==> config.mk <==
export PLATFORM = ihp-sg13g2
export DESIGN_NAME = mu0_control_flat
export DESIGN_NICKNAME = d
export VERILOG_FILES = /design/src/rtl/mu0_control_if.sv /design/src/rtl/mu0_control.sv /design/src/flat_wrapper.sv
export SDC_FILE = /design/constraint.sdc
export NUM_CORES = 1
export LEC_CHECK = 0
export BUFFER_PORTS_ARGS = -buffer_cell sg13g2_buf_2
export CORE_AREA = 24 24 87 90
export DETAILED_ROUTE_END_ITERATION = 6
export DIE_AREA = 0 0 111 114
export GPL_ROUTABILITY_DRIVEN = 0
export GPL_TIMING_DRIVEN = 1
export PLACE_DENSITY_LB_ADDON = 0.3
export SYNTH_ARGS = -nofsm -noshare
export SYNTH_HDL_FRONTEND = slang
export SYNTH_SLANG_ARGS = --single-unit
==> constraint.sdc <==
create_clock -name Clk -period 2.4 [get_ports Clk]
set_clock_uncertainty 0.2 [all_clocks]
set_input_delay 0.12 -clock Clk [delete_from_list [all_inputs] [get_ports Clk]]
set_output_delay 0.12 -clock Clk [all_outputs]
set_load 0.05 [all_outputs]
==> src/rtl/mu0_control_if.sv <==
// MU0 control bus: opcode/flags/memory-ready into the sequencer, and the
// datapath enables, mux selects, ALU function, memory strobes and status out.
// master = control unit (mu0_control), slave = datapath/memory side.
interface mu0_control_if;
  logic [3:0] F;         // opcode, IR[15:12]
  logic       N;         // ACC negative
  logic       Z;         // ACC == 0
  logic       Mem_Rdy;   // memory completes the current Rd/Wr this cycle
  logic       IR_En;
  logic       PC_En;
  logic       Acc_En;
  logic       X_sel;     // 0=ACC, 1=PC
  logic       Y_sel;     // 0=memory data, 1=IR[11:0]
  logic       Addr_sel;  // 0=PC, 1=IR[11:0]
  logic [1:0] ALU_Fn;    // 00=Y, 01=X+Y, 10=X+1, 11=X-Y
  logic       Rd;
  logic       Wr;
  logic       Halted;
  logic       Fault;
  logic [1:0] State;

  modport master (
    input  F, N, Z, Mem_Rdy,
    output IR_En, PC_En, Acc_En, X_sel, Y_sel, Addr_sel, ALU_Fn,
           Rd, Wr, Halted, Fault, State
  );

  modport slave (
    output F, N, Z, Mem_Rdy,
    input  IR_En, PC_En, Acc_En, X_sel, Y_sel, Addr_sel, ALU_Fn,
           Rd, Wr, Halted, Fault, State
  );
endinterface

==> src/rtl/mu0_control.sv <==
// MU0 fetch/execute sequencer with memory-ready handshake and bus-timeout watchdog.
// Ports: Clk, Reset (sync, active-high), bus (mu0_control_if.master).
// Outputs are combinational from state/F/N/Z/Mem_Rdy; stalls while Mem_Rdy=0, faults after MAX_WAIT.
module mu0_control #(
  parameter int WAIT_W   = 4,
  parameter int MAX_WAIT = 15
) (
  input  logic          Clk,
  input  logic          Reset,
  mu0_control_if.master bus
);

  typedef enum logic [1:0] {
    FETCH = 2'b00,
    EXEC  = 2'b01,
    HALT  = 2'b10,
    FAULT = 2'b11
  } state_t;

  localparam logic [WAIT_W-1:0] MAX_WAIT_W = WAIT_W'(MAX_WAIT);

  state_t            state_q, state_d;
  logic [WAIT_W-1:0] wait_q, wait_d;

  logic       ir_en, pc_en, acc_en;
  logic       x_sel, y_sel, addr_sel;
  logic [1:0] alu_fn;
  logic       rd, wr;

  always_comb begin
    ir_en    = 1'b0;
    pc_en    = 1'b0;
    acc_en   = 1'b0;
    x_sel    = 1'b0;
    y_sel    = 1'b0;
    addr_sel = 1'b0;
    alu_fn   = 2'b00;
    rd       = 1'b0;
    wr       = 1'b0;
    state_d  = state_q;
    wait_d   = '0;

    case (state_q)
      FETCH: begin
        // Read instruction at PC while the ALU forms PC+1.
        rd     = 1'b1;
        x_sel  = 1'b1;
        alu_fn = 2'b10;
        ir_en  = bus.Mem_Rdy;
        pc_en  = bus.Mem_Rdy;
        if (bus.Mem_Rdy) state_d = EXEC;
      end
      EXEC: begin
        case (bus.F)
          4'd0: begin  // LDA
            addr_sel = 1'b1;
            rd       = 1'b1;
            alu_fn   = 2'b00;
            acc_en   = bus.Mem_Rdy;
            if (bus.Mem_Rdy) state_d = FETCH;
          end
          4'd1: begin  // STA
            addr_sel = 1'b1;
            wr       = 1'b1;
            if (bus.Mem_Rdy) state_d = FETCH;
          end
          4'd2, 4'd3: begin  // ADD / SUB
            addr_sel = 1'b1;
            rd       = 1'b1;
            alu_fn   = (bus.F == 4'd2) ? 2'b01 : 2'b11;
            acc_en   = bus.Mem_Rdy;
            if (bus.Mem_Rdy) state_d = FETCH;
          end
          4'd4, 4'd5, 4'd6: begin  // JMP / JGE / JNE: PC <= IR[11:0]
            y_sel   = 1'b1;
            alu_fn  = 2'b00;
            pc_en   = (bus.F == 4'd4) | ((bus.F == 4'd5) & ~bus.N) |
                      ((bus.F == 4'd6) & ~bus.Z);
            state_d = FETCH;
          end
          4'd7:    state_d = HALT;
          default: state_d = FAULT;
        endcase
      end
      HALT:    state_d = HALT;
      FAULT:   state_d = FAULT;
      default: state_d = FAULT;
    endcase

    // Watchdog: a strobed access that is not ready holds the state; the
    // counter only survives while the state is unchanged, so any transition
    // leaves wait_d at its cleared default.
    if ((rd | wr) && !bus.Mem_Rdy) begin
      if (wait_q == MAX_WAIT_W) begin
        state_d = FAULT;
      end else begin
        wait_d = wait_q + 1'b1;
      end
    end
  end

  always_ff @(posedge Clk) begin
    if (Reset) begin
      state_q <= FETCH;
      wait_q  <= '0;
    end else begin
      state_q <= state_d;
      wait_q  <= wait_d;
    end
  end

  // Reset abandons any access in flight: no enables or strobes that cycle.
  assign bus.IR_En    = ir_en  & ~Reset;
  assign bus.PC_En    = pc_en  & ~Reset;
  assign bus.Acc_En   = acc_en & ~Reset;
  assign bus.Rd       = rd     & ~Reset;
  assign bus.Wr       = wr     & ~Reset;
  assign bus.X_sel    = x_sel;
  assign bus.Y_sel    = y_sel;
  assign bus.Addr_sel = addr_sel;
  assign bus.ALU_Fn   = alu_fn;
  assign bus.Halted   = (state_q == HALT);
  assign bus.Fault    = (state_q == FAULT);
  assign bus.State    = state_q;

endmodule
==> src/flat_wrapper.sv <==
// flat-port wrapper written by rule: the top's interface ports become plain ports
module mu0_control_flat 
#(
  parameter int WAIT_W   = 4,
  parameter int MAX_WAIT = 15
)
  (Clk, Reset, bus_F, bus_N, bus_Z, bus_Mem_Rdy, bus_IR_En, bus_PC_En, bus_Acc_En, bus_X_sel, bus_Y_sel, bus_Addr_sel, bus_ALU_Fn, bus_Rd, bus_Wr, bus_Halted, bus_Fault, bus_State);
  mu0_control_if bus_i ();
  input  logic Clk;
  input  logic Reset;
  input wire logic [$bits(bus_i.F)-1:0] bus_F;
  input wire logic [$bits(bus_i.N)-1:0] bus_N;
  input wire logic [$bits(bus_i.Z)-1:0] bus_Z;
  input wire logic [$bits(bus_i.Mem_Rdy)-1:0] bus_Mem_Rdy;
  output wire logic [$bits(bus_i.IR_En)-1:0] bus_IR_En;
  output wire logic [$bits(bus_i.PC_En)-1:0] bus_PC_En;
  output wire logic [$bits(bus_i.Acc_En)-1:0] bus_Acc_En;
  output wire logic [$bits(bus_i.X_sel)-1:0] bus_X_sel;
  output wire logic [$bits(bus_i.Y_sel)-1:0] bus_Y_sel;
  output wire logic [$bits(bus_i.Addr_sel)-1:0] bus_Addr_sel;
  output wire logic [$bits(bus_i.ALU_Fn)-1:0] bus_ALU_Fn;
  output wire logic [$bits(bus_i.Rd)-1:0] bus_Rd;
  output wire logic [$bits(bus_i.Wr)-1:0] bus_Wr;
  output wire logic [$bits(bus_i.Halted)-1:0] bus_Halted;
  output wire logic [$bits(bus_i.Fault)-1:0] bus_Fault;
  output wire logic [$bits(bus_i.State)-1:0] bus_State;
  assign bus_i.F = bus_F;
  assign bus_i.N = bus_N;
  assign bus_i.Z = bus_Z;
  assign bus_i.Mem_Rdy = bus_Mem_Rdy;
  assign bus_IR_En = bus_i.IR_En;
  assign bus_PC_En = bus_i.PC_En;
  assign bus_Acc_En = bus_i.Acc_En;
  assign bus_X_sel = bus_i.X_sel;
  assign bus_Y_sel = bus_i.Y_sel;
  assign bus_Addr_sel = bus_i.Addr_sel;
  assign bus_ALU_Fn = bus_i.ALU_Fn;
  assign bus_Rd = bus_i.Rd;
  assign bus_Wr = bus_i.Wr;
  assign bus_Halted = bus_i.Halted;
  assign bus_Fault = bus_i.Fault;
  assign bus_State = bus_i.State;
  mu0_control #(.WAIT_W(WAIT_W), .MAX_WAIT(MAX_WAIT)) u_core (.Clk(Clk), .Reset(Reset), .bus(bus_i));
endmodule
# Yosys cells after proc, flatten, opt, wreduce, memory -nomap -nowiden
# Cells that the tools add are included.
# totals
reg_bits,6
in_bits,9
output_inout_bits,14
wordCells,60
# classes
addsub,1
n_eq_ne,11
mux,23
bitwise_logic,14
n_reduce_logical,9
# op_table
cell,count
equality test 4 x 3 -> 1 bit (second input constant),4
two-way mux 1 bit,12
two-way mux 2 bit,6
OR reduction 3 bit,3
equality test 4 x 2 -> 1 bit (second input constant),2
one-hot mux 2 bit (4 select lines),1
bitwise AND 1 bit,7
one-hot mux 2 bit (3 select lines),1
adder 4 x 1 -> 4 bit (second input constant),1
equality test 2 bit (second input constant),2
equality test 4 x 1 -> 1 bit (second input constant),1
equality test 4 bit (second input constant),1
zero test 4 bit,1
inverter 1 bit,4
one-hot mux 1 bit (2 select lines),2
one-hot mux 2 bit (2 select lines),1
OR reduction 4 bit,1
OR 1 bit,3
equality test 2 x 1 -> 1 bit (second input constant),1
zero test 2 bit,1
OR reduction 2 bit,1
logical AND 1 bit,1
zero test 1 bit,1

# Logic depth before layout (Yosys ltp)
# Gate-level depths: netlist of the first run.
# logic_depth
depth_word,8
depth_mapped,5
ltp_nobuf,5

# Least setup slack after synthesis of the first run
# OpenSTA, ideal clock, no wires.
# synth_path
path_type,register -> output
startpoint,"register u_core.state_q[0], in the netlist u_core.bus.State[0]"
endpoint,output port bus_PC_En
arrival_time_ps,1157
t_required_ps,2080
setup_slack_ps,923
path_stages_with_launch,4
n_path_buf,0
path_cell_list,dfrbpq_1 > or2_1 > nor2_1 > a21o_1
# synth_via
elab_chain_len,3
elab_cells_between_ends,4
cone_classes,eq/ne: 1; mux: 1; bitwise: 1; reduce/logical: 1
# synth_lines
item,line_no,text
"start, declared",mu0_control.sv:22,"state_t state_q, state_d;"
"start signal, assigned",mu0_control.sv:107,state_q <= state_d;
equality test 2 x 1 -> 1 bit or zero test 2 bit (tied branches),mu0_control.sv:43,case (state_q)
one-hot mux 1 bit (2 select lines) *,mu0_control.sv:43,
bitwise AND 1 bit *,mu0_control.sv:114,assign bus.PC_En = pc_en & ~Reset;
"end, declared",flat_wrapper.sv:16,output wire logic [$bits(bus_i.PC_En)-1:0] bus_PC_En;
# Every way passes the cells marked *; elsewhere a longest branch is shown, timed or not.

# Final worst setup path of the first run
# layout_path
startpoint,input port Reset
endpoint,output port bus_PC_En
# layout_via
elab_chain_len,2
# layout_lines
item,line_no,text
"start, declared",flat_wrapper.sv:10,input logic Reset;
inverter 1 bit,mu0_control.sv:114,
bitwise AND 1 bit,mu0_control.sv:114,
# No other way between the ends.

==> results.txt, run 1 <==
final setup violating endpoints: 0
Post-Syn Area per Cell: 14.2 µm²
number of CTS-inserted buffers: 3
final worst path period share: 56.1%
Via Count: 413
effective utilization at floorplan: 18.7%
TritonCTS clock tree: done
TNS Setup: 0 ns
overall die area: 12700 µm²
internal power: 186 µW
outcome: completed
drc violations: 0
share of power burned in the clock network: 18.4%
share of cells above drive strength 1: 35.4%
Final Max Tran Viols: 0
sort of element at the end of the critical path: output pin
power density over the cells: 256 nW/µm²
number of standard cells after synthesis: 50
total of warnings raised by yosys: 1
Die H: 114 µm
total buffers and inverters traversed by the critical path: 4
number of sinks on the clock net: 6
worst min-delay path class: in2reg
deepest level of the CTS H-tree: 1
crit path kind: in2out
measured slew at the worst slew-check pin: 0.138 ns
proportion of synthesized chip area in sequential cells: 41.3%
number of antenna violations at the first check in global routing: 0
number of cells traversed by the worst register-to-register path: 5
shortest clock period the worst path allows after layout: 1.35 ns
worst-path fanout max: 4
crit path to: bus_PC_En
power spent charging and discharging nets: 69.1 µW
cell area after technology mapping: 711 µm²
overall power consumption: 255 µW
total routed wirelength: 1880 µm
Sequential Area: 294 µm²
start of the worst register-to-register path: u_core.bus.State[0]
placeable core area: 3800 µm²
Critical Path Start: Reset
register share of total power: 56.1%
overall track demand over capacity in global routing: 2.20%
post-layout net count: 93
reg2reg end: u_core.wait_q[2]
synth unique cells: 23
Root Buffer Master: sg13g2_buf_2
CTS clock-pin slew for the worst setup and hold paths: 0.04 ns
half-perimeter wire length after placement: 1640 µm
max incr delay on CP: 0.36 ns
ordered list of cells on the worst path: dlygate4sd3_1 > buf_2 > inv_1 > nand2_1 > nor2_1 > a21o_1 > buf_2
final-layout fill cell count: 285
area share of the largest cell type after synthesis: 41.3%
via density per instance: 5.04
top post-synthesis cells by area: sg13g2_dfrbpq_1 41%, sg13g2_a21oi_1 5.1%, sg13g2_nor2_1 5.1%
maximum number of buffers from clock root to sink: 2
achievable frequency: 0.743 GHz
WP depth: 7
# Max-Cap Violations: 0
setup slack, reg-to-reg: 1.32 ns
net switching fraction of the power: 27.1%
nature of the critical path startpoint: primary input
worst slew slack as a fraction of its limit: 94.5%
remaining global-route overflow: 0
clock latency on the worst-skew pair: 0.14 ns
first-pass GRT wire length: 2840 µm
area used by multi-input combinational logic: 388 µm²
well tap count: 0
Boundary Pins: 23
cell taking the most area after synthesis: sg13g2_dfrbpq_1
site row count: 16
worst supply voltage drop on vdd: 1.12 mV
pin count of the biggest net entering global routing: 9
number of max-fanout violations in the final report: 0
combinational power share: 25.5%
Die Wd: 111 µm
unrepaired setup endpoints after global routing: false
cell with the largest stage delay on the worst path: sg13g2_dlygate4sd3_1
final hold slack: 0.0400 ns
leakage power: 0.176 µW
starting DRC count in detailed routing: 22
hold violation count in the final report: 0
Crit path arrival time: 1.03 ns
number of inserted diodes: 0
DR pass1 iterations: 4
number of antenna-violating nets in the routed design: 0
buffers inserted during post-CTS setup optimization: 0
family with the most delay on the worst path: buffers and inverters
Worst EP required: 2.08 ns
average wire length per cell after detail routing: 23.0 µm
area added between synthesis and finish: 40.3%
number of synthesized register bits: 6
IO buf count: 22
CP most frequent cell: sg13g2_buf_2
number of global-route vias before repair: 475
-- Yosys cell counts --
library cell / instances
sg13g2_nor2b_1: 2
sg13g2_nor2_2: 1
sg13g2_a21o_1: 1
sg13g2_and3_1: 1
sg13g2_o21ai_1: 3
sg13g2_nand2_1: 4
sg13g2_or2_1: 1
sg13g2_nand3_1: 2
sg13g2_nor2_1: 5
sg13g2_a22oi_1: 1
sg13g2_and2_1: 2
sg13g2_xnor2_1: 2
sg13g2_xor2_1: 1
sg13g2_inv_1: 4
sg13g2_nand3b_1: 2
sg13g2_tiehi: 1
sg13g2_a221oi_1: 1
sg13g2_nand2b_1: 1
sg13g2_dfrbpq_1: 6
sg13g2_or2_2: 2
sg13g2_and4_2: 1
sg13g2_a21oi_1: 4
sg13g2_nor3_1: 2
-- cell usage in the layout (no fill, tap or decap), types with 3 or more instances in the layout --
cell type	count
sg13g2_inv_1	4
sg13g2_nor2_1	5
sg13g2_buf_2	25
sg13g2_a21oi_1	4
sg13g2_dfrbpq_1	6
sg13g2_nand2_1	4
sg13g2_tiehi	6
sg13g2_o21ai_1	3
-- worst min-delay path: stages --
cell	delay [ns]
sg13g2_buf_2	0.08
sg13g2_or2_2	0.11
sg13g2_nor2_1	0.04
-- layout make-up --
cell class                      count  share of cell area (%)
Clock buffer                        3                    2.73
Tie cell                            6                    4.36
Multi-Input combinational cell     39                    38.9
Timing Repair Buffer               24                    22.4
Inverter                            4                    2.18
Sequential cell                     6                    29.5
-- layer usage --
layer | vias up | track usage [%] | wire [µm]
Metal3 | 0 | 4.04 | 1010
Metal2 | 180 | 4.86 | 872
Metal4 | 0 | 0 | 0
Metal1 | 233 | - | -
Metal5 | - | 0 | 0
-- worst min-delay path by stage --
| stage | from | end | slack, ns | cells past startpoint |
|---|---|---|---|---|
| 2_1_floorplan | Reset | u_core.bus.State[0] | -0.03 | 1 |
| 3_3_place_gp | Reset | u_core.bus.State[1] | 0.08 | 2 |
| 3_5_place_dp | Reset | u_core.bus.State[1] | 0.08 | 2 |
| 4_1_cts | bus_Mem_Rdy | u_core.wait_q[3] | 0.04 | 3 |
| 5_1_grt | bus_Mem_Rdy | u_core.wait_q[1] | 0.03 | 3 |
| 6_report | bus_Mem_Rdy | u_core.wait_q[3] | 0.04 | 3 |
-- power by group through the flow --
stage               Sequential (µW)  Combinational [µW]  Clock (µW)
floorplan                       150                36.9           0
global placement                145                65.6           0
detailed placement              145                65.0           0
CTS                             143                66.3        49.5
global route                    143                70.9        56.0
finish                          143                65.2        46.9
-- timing repair --
action                                  in CTS  in global routing
endpoints found under the hold margin        2                  0
hold buffers                                 1                  0
gates resized for setup                      0                  0
endpoints found under the setup margin       0                  0
-- registers in the layout (all words and copies together) (netlist names) --
name,cells
u_core.bus.State,2
u_core.wait_q,4
-- cell families (layout without fill, tap and decap cells) --
family,Yosys count,in the layout,share of synthesized area [%]
AO/OA/AOI/OAI,10,10,14.3
other,1,6,1.02
XOR/XNOR,3,3,6.12
AND/OR/NAND/NOR,26,26,34.2
buffers and inverters,4,31,3.06
flip-flops,6,6,41.3
-- per-stage QoR --
stage	utilization [%]	instance area [µm²]	cells	setup WS, ns
global route	26.2	998	82	0.961
detailed placement	25.1	954	78	1.23
CTS	26.2	998	82	1.04
finish	26.2	998	82	1.05
global placement	25.1	954	78	1.24
floorplan	-	748	55	0.923
Note: power is estimated with default switching activity, not from simulation.
==> run 2, diff against run 1 <==
clock period = 1.2 ns   (was 2.4 ns; I/O delays follow)
==> run 2 against run 1 <==
Compared with the run above: global-route usage grew 0.12 points; worst hold slack lost 0.032 ns; cell area is 9.5% higher; largest power group unchanged.
==> results.txt, run 2 (synthesized netlist as in run 1, its figures left out) <==
starting DRC count in detailed routing: 27
area used by multi-input combinational logic: 403 µm²
number of CTS-inserted buffers: 3
half-perimeter wire length after placement: 1660 µm
cell with the largest stage delay on the worst path: sg13g2_dfrbpq_2
Critical Path Start: u_core.bus.State[1]
Final Max Tran Viols: 0
worst min-delay path class: in2reg
maximum number of buffers from clock root to sink: 2
start of the worst register-to-register path: u_core.wait_q[0]
crit path to: bus_ALU_Fn[1]
number of global-route vias before repair: 476
area added between synthesis and finish: 53.6%
Root Buffer Master: sg13g2_buf_2
final setup slack of the worst path: 0.0490 ns
IO buf count: 22
total routed wirelength: 2030 µm
DR pass1 iterations: 4
worst slew slack as a fraction of its limit: 94.1%
clock latency on the worst-skew pair: 0.15 ns
most frequent standard cell in the layout excluding fill and tap cells: sg13g2_buf_2
combinational power share: 26.4%
hold violation count in the final report: 0
register ranked first by flip-flop count: u_core.wait_q
remaining global-route overflow: 0
nature of the critical path startpoint: flop
number of antenna-violating nets in the routed design: 0
power spent charging and discharging nets: 148 µW
drc violations: 0
post-layout net count: 96
overall die area: 12700 µm²
number of antenna violations at the first check in global routing: 0
family with the most delay on the worst path: simple AND/OR/NAND/NOR gates
max FFs per register: 4
via density per instance: 5.26
site row count: 16
power density over the cells: 493 nW/µm²
register share of total power: 53.4%
max incr delay on CP: 0.19 ns
internal power: 390 µW
effective utilization at floorplan: 18.7%
Crit path arrival time: 0.89 ns
outcome: completed
final-layout fill cell count: 273
ordered list of cells on the worst path: nor2_2 > nand2_1 > or2_2 > o21ai_1 > buf_4
Worst EP required: 0.94 ns
total buffers and inverters traversed by the critical path: 1
share of power burned in the clock network: 20.2%
number of inserted diodes: 0
Boundary Pins: 23
crit path kind: reg2out
WP depth: 5
placement-stage worst setup slack: 0.142 ns
final setup violating endpoints: 0
sort of element at the end of the critical path: output pin
final worst path period share: 95.9%
setup slack, reg-to-reg: 0.19 ns
Die Wd: 111 µm
achievable frequency: 0.869 GHz
commonest cells after routing, fill and taps aside: 20 x sg13g2_buf_2, 6 x sg13g2_tiehi
reg2reg end: u_core.bus.State[1]
leakage power: 0.174 µW
worst supply voltage drop on vdd: 2.37 mV
net switching fraction of the power: 27.5%
pin count of the biggest net entering global routing: 9
overall track demand over capacity in global routing: 2.33%
shortest clock period the worst path allows after layout: 1.15 ns
Sequential Area: 298 µm²
TritonCTS clock tree: done
share of cells above drive strength 1: 41.9%
total cell area at the placement stage: 971 µm²
number of sinks on the clock net: 6
average wire length per cell after detail routing: 23.6 µm
worst-path fanout max: 3
deepest level of the CTS H-tree: 1
Die H: 114 µm
number of cells traversed by the worst register-to-register path: 4
unrepaired setup endpoints after global routing: true
first-pass GRT wire length: 2940 µm
final instance area: 1090 µm²
placeable core area: 3800 µm²
CTS clock-pin slew for the worst setup and hold paths: 0.04 ns
Via Count: 452
# Max-Cap Violations: 0
well tap count: 0
measured slew at the worst slew-check pin: 0.147 ns
number of max-fanout violations in the final report: 0
## run 2: worst min-delay path: cells and delay by family
family	cells	cell delay, ns
AO/OA/AOI/OAI	2	0.13
buffers and inverters	1	0.07
AND/OR/NAND/NOR	1	0.06
## run 2: worst min path at each step
stage | from | slack [ns] | to | cells past startpoint
6_report | bus_F[3] | 0.008 | u_core.bus.State[0] | 4
5_1_grt | bus_F[2] | 0.03 | u_core.bus.State[0] | 4
4_1_cts | bus_F[3] | 0.006 | u_core.bus.State[0] | 4
3_5_place_dp | Reset | 0.01 | u_core.bus.State[0] | 2
3_3_place_gp | Reset | 0.01 | u_core.bus.State[1] | 2
2_1_floorplan | Reset | -0.09 | u_core.bus.State[0] | 1
## run 2: metal layers
metal	wire, µm	global-route usage (%)	part of all wire (%)	up-vias
Metal5	0	0	0	-
Metal4	19	0	0.94	0
Metal3	949	3.89	47	6
Metal2	1060	5.63	52	208
Metal1	-	-	-	238
## run 2: cell type report
type / count / share of cell area (%)
timing repair buffer: 27 / 26.6
inverter: 4 / 2.16
clock buffer: 4 / 3.16
multi-input combinational: 39 / 36.9
sequential: 6 / 27.2
tie: 6 / 3.99
## run 2: through the flow
stage,total power [µW],hold WS [ns],instances,setup TNS (ns),util (%)
2_1_floorplan,377,-0.0873,55,-0.0131,-
3_3_place_gp,424,0.0136,78,0,25.5
6_report,539,0.00842,86,0,28.7
3_5_place_dp,424,0.0121,78,0,25.5
5_1_grt,563,0.0266,86,-0.0240,28.7
4_1_cts,539,0.00624,84,0,27.7
## run 2: power groups by stage
stage               clock network (µW)  logic [µW]  registers (µW)
floorplan                            0        75.2             302
global placement                     0         131             293
detailed placement                   0         131             293
CTS                                114         135             289
global route                       122         153             288
finish                             109         142             288
## run 2: timing repair
item / 4_1_cts / 5_1_grt
resized for setup: 2 / 5
endpoints found under the setup margin: 1 / 5
pin swaps: 0 / 1
hold buffers: 2 / 0
setup buffers: 0 / 2
hold endpoints to repair: 6 / 0
==> run 3, diff against run 2 <==
CTS_CLUSTER_DIAMETER = 50   (was unset)
HOLD_SLACK_MARGIN = 0.08   (was unset)
==> run 3 against run 2 <==
Compared with the run above: core utilization stayed put; critical path depth unchanged; global-route usage barely moved; worst hold slack barely moved; highest routed layer unchanged.
==> results.txt, run 3 (synthesized netlist as in run 1, its figures left out) <==
outcome: completed
Metal4 track demand over resource in global routing: 0%
maximum number of buffers from clock root to sink: 2
Metal3 routed wirelength: 944 µm
ordered list of cells on the worst path: nor2_2 > nand2_1 > or2_2 > o21ai_1 > buf_4
CTS clock-pin slew for the worst setup and hold paths: 0.04 ns
area added between synthesis and finish: 53.6%
post-route non-filler standard cell count: 86
Metal3 Resource Use GR: 3.86%
first-pass GRT wire length: 2900 µm
remaining global-route overflow: 0
Die Wd: 111 µm
overall track demand over capacity in global routing: 2.30%
number of cells traversed by the worst register-to-register path: 4
pin count of the biggest net entering global routing: 9
deepest level of the CTS H-tree: 1
most frequent standard cell in the layout excluding fill and tap cells: sg13g2_buf_2
nature of the critical path startpoint: flop
cell with the largest stage delay on the worst path: sg13g2_dfrbpq_2
IO buf count: 22
final setup slack of the worst path: 0.0499 ns
post-layout net count: 96
TNS Setup: 0 ns
Die H: 114 µm
Root Buffer Master: sg13g2_buf_2
instance count after placement with tap cells included: 78
overall die area: 12700 µm²
measured slew at the worst slew-check pin: 0.147 ns
final hold slack: 0.00862 ns
number of global-route vias before repair: 473
Final Max Tran Viols: 0
commonest cells after routing, fill and taps aside: 20 x sg13g2_buf_2, 6 x sg13g2_tiehi
worst min-delay path class: in2reg
max FFs per register: 4
final design utilization: 28.7%
number of CTS-inserted buffers: 3
number of antenna-violating nets in the routed design: 0
register ranked first by flip-flop count: u_core.wait_q
Worst EP required: 0.94 ns
half-perimeter wire length after placement: 1660 µm
# Max-Cap Violations: 0
DR pass1 iterations: 4
sort of element at the end of the critical path: output pin
unrepaired setup endpoints after global routing: true
crit path kind: reg2out
Sequential Area: 298 µm²
worst slew slack as a fraction of its limit: 94.1%
share of cells above drive strength 1: 41.9%
well tap count: 0
average wire length per cell after detail routing: 23.4 µm
family with the most delay on the worst path: simple AND/OR/NAND/NOR gates
final worst path period share: 95.8%
site row count: 16
number of sinks on the clock net: 6
worst supply voltage drop on vdd: 2.37 mV
TritonCTS clock tree: done
via density per instance: 5.29
max incr delay on CP: 0.19 ns
Metal4 WL post-DR: 8 µm
setup slack, reg-to-reg: 0.18 ns
global routing's busiest layer: Metal2
shortest clock period the worst path allows after layout: 1.15 ns
fraction of Metal2 tracks used by global routing: 5.55%
Boundary Pins: 23
number of inserted diodes: 0
drc violations: 0
Crit path arrival time: 0.89 ns
WP depth: 5
area used by multi-input combinational logic: 403 µm²
placeable core area: 3800 µm²
total routed wirelength: 2010 µm
leakage power: 0.174 µW
number of max-fanout violations in the final report: 0
power density over the cells: 493 nW/µm²
Via Count: 455
hold violation count in the final report: 0
worst hold path depth: 4
final setup violating endpoints: 0
Metal2 WL: 1060 µm
achievable frequency: 0.869 GHz
clock latency on the worst-skew pair: 0.15 ns
worst-path fanout max: 3
total buffers and inverters traversed by the critical path: 1
effective utilization at floorplan: 18.7%
placement-stage worst setup slack: 0.142 ns
number of antenna violations at the first check in global routing: 0
starting DRC count in detailed routing: 24
final-layout fill cell count: 272
-- run 3: final timing paths --
path	start	end
hold / removal	bus_F[3]	u_core.bus.State[0]
setup reg to reg	u_core.wait_q[0]	u_core.bus.State[1]
setup / recovery	u_core.bus.State[1]	bus_ALU_Fn[1]
hold reg to reg	u_core.wait_q[0]	u_core.wait_q[0]
-- run 3: worst register-to-register path, delay by kind of cell (launching register included) --
kind             cells  stage delay, ns
AND/OR/NAND/NOR      3            0.40
flip-flops           1            0.21
AO/OA/AOI/OAI        1            0.08
-- run 3: final cells by class --
class | instances | share of cell area (%)
inverter | 4 | 2.16
timing repair buffer | 27 | 26.6
clock buffer | 4 | 3.16
tie | 6 | 3.99
multi-input combinational | 39 | 36.9
sequential | 6 | 27.2
-- run 3: per-layer routing --
layer	vias up	part of all wire, %
Metal1	239	-
Metal2	214	53
Metal3	2	47
Metal4	0	0.40
Metal5	-	0
-- run 3: where the power goes --
| group | switching, µW | total [µW] | internal [µW] |
|---|---|---|---|
| Sequential | 5.38 | 288 | 283 |
| Clock | 49.7 | 108 | 58.5 |
| Combinational | 92.4 | 142 | 49.4 |
-- run 3: timing repair --
item / CTS / global route
hold endpoints to repair: 6 / 2
pin swaps: 0 / 1
hold buffers: 1 / 1
resized for setup: 2 / 5
setup buffers: 0 / 2
setup endpoints to repair: 1 / 5
-- run 3: stage by stage --
step / cell area (µm²) / total power, µW
after floorplan: 764 / 377
after global placement: 971 / 424
after detailed placement: 971 / 424
after CTS: 1040 / 537
after global routing: 1090 / 563
final: 1090 / 538
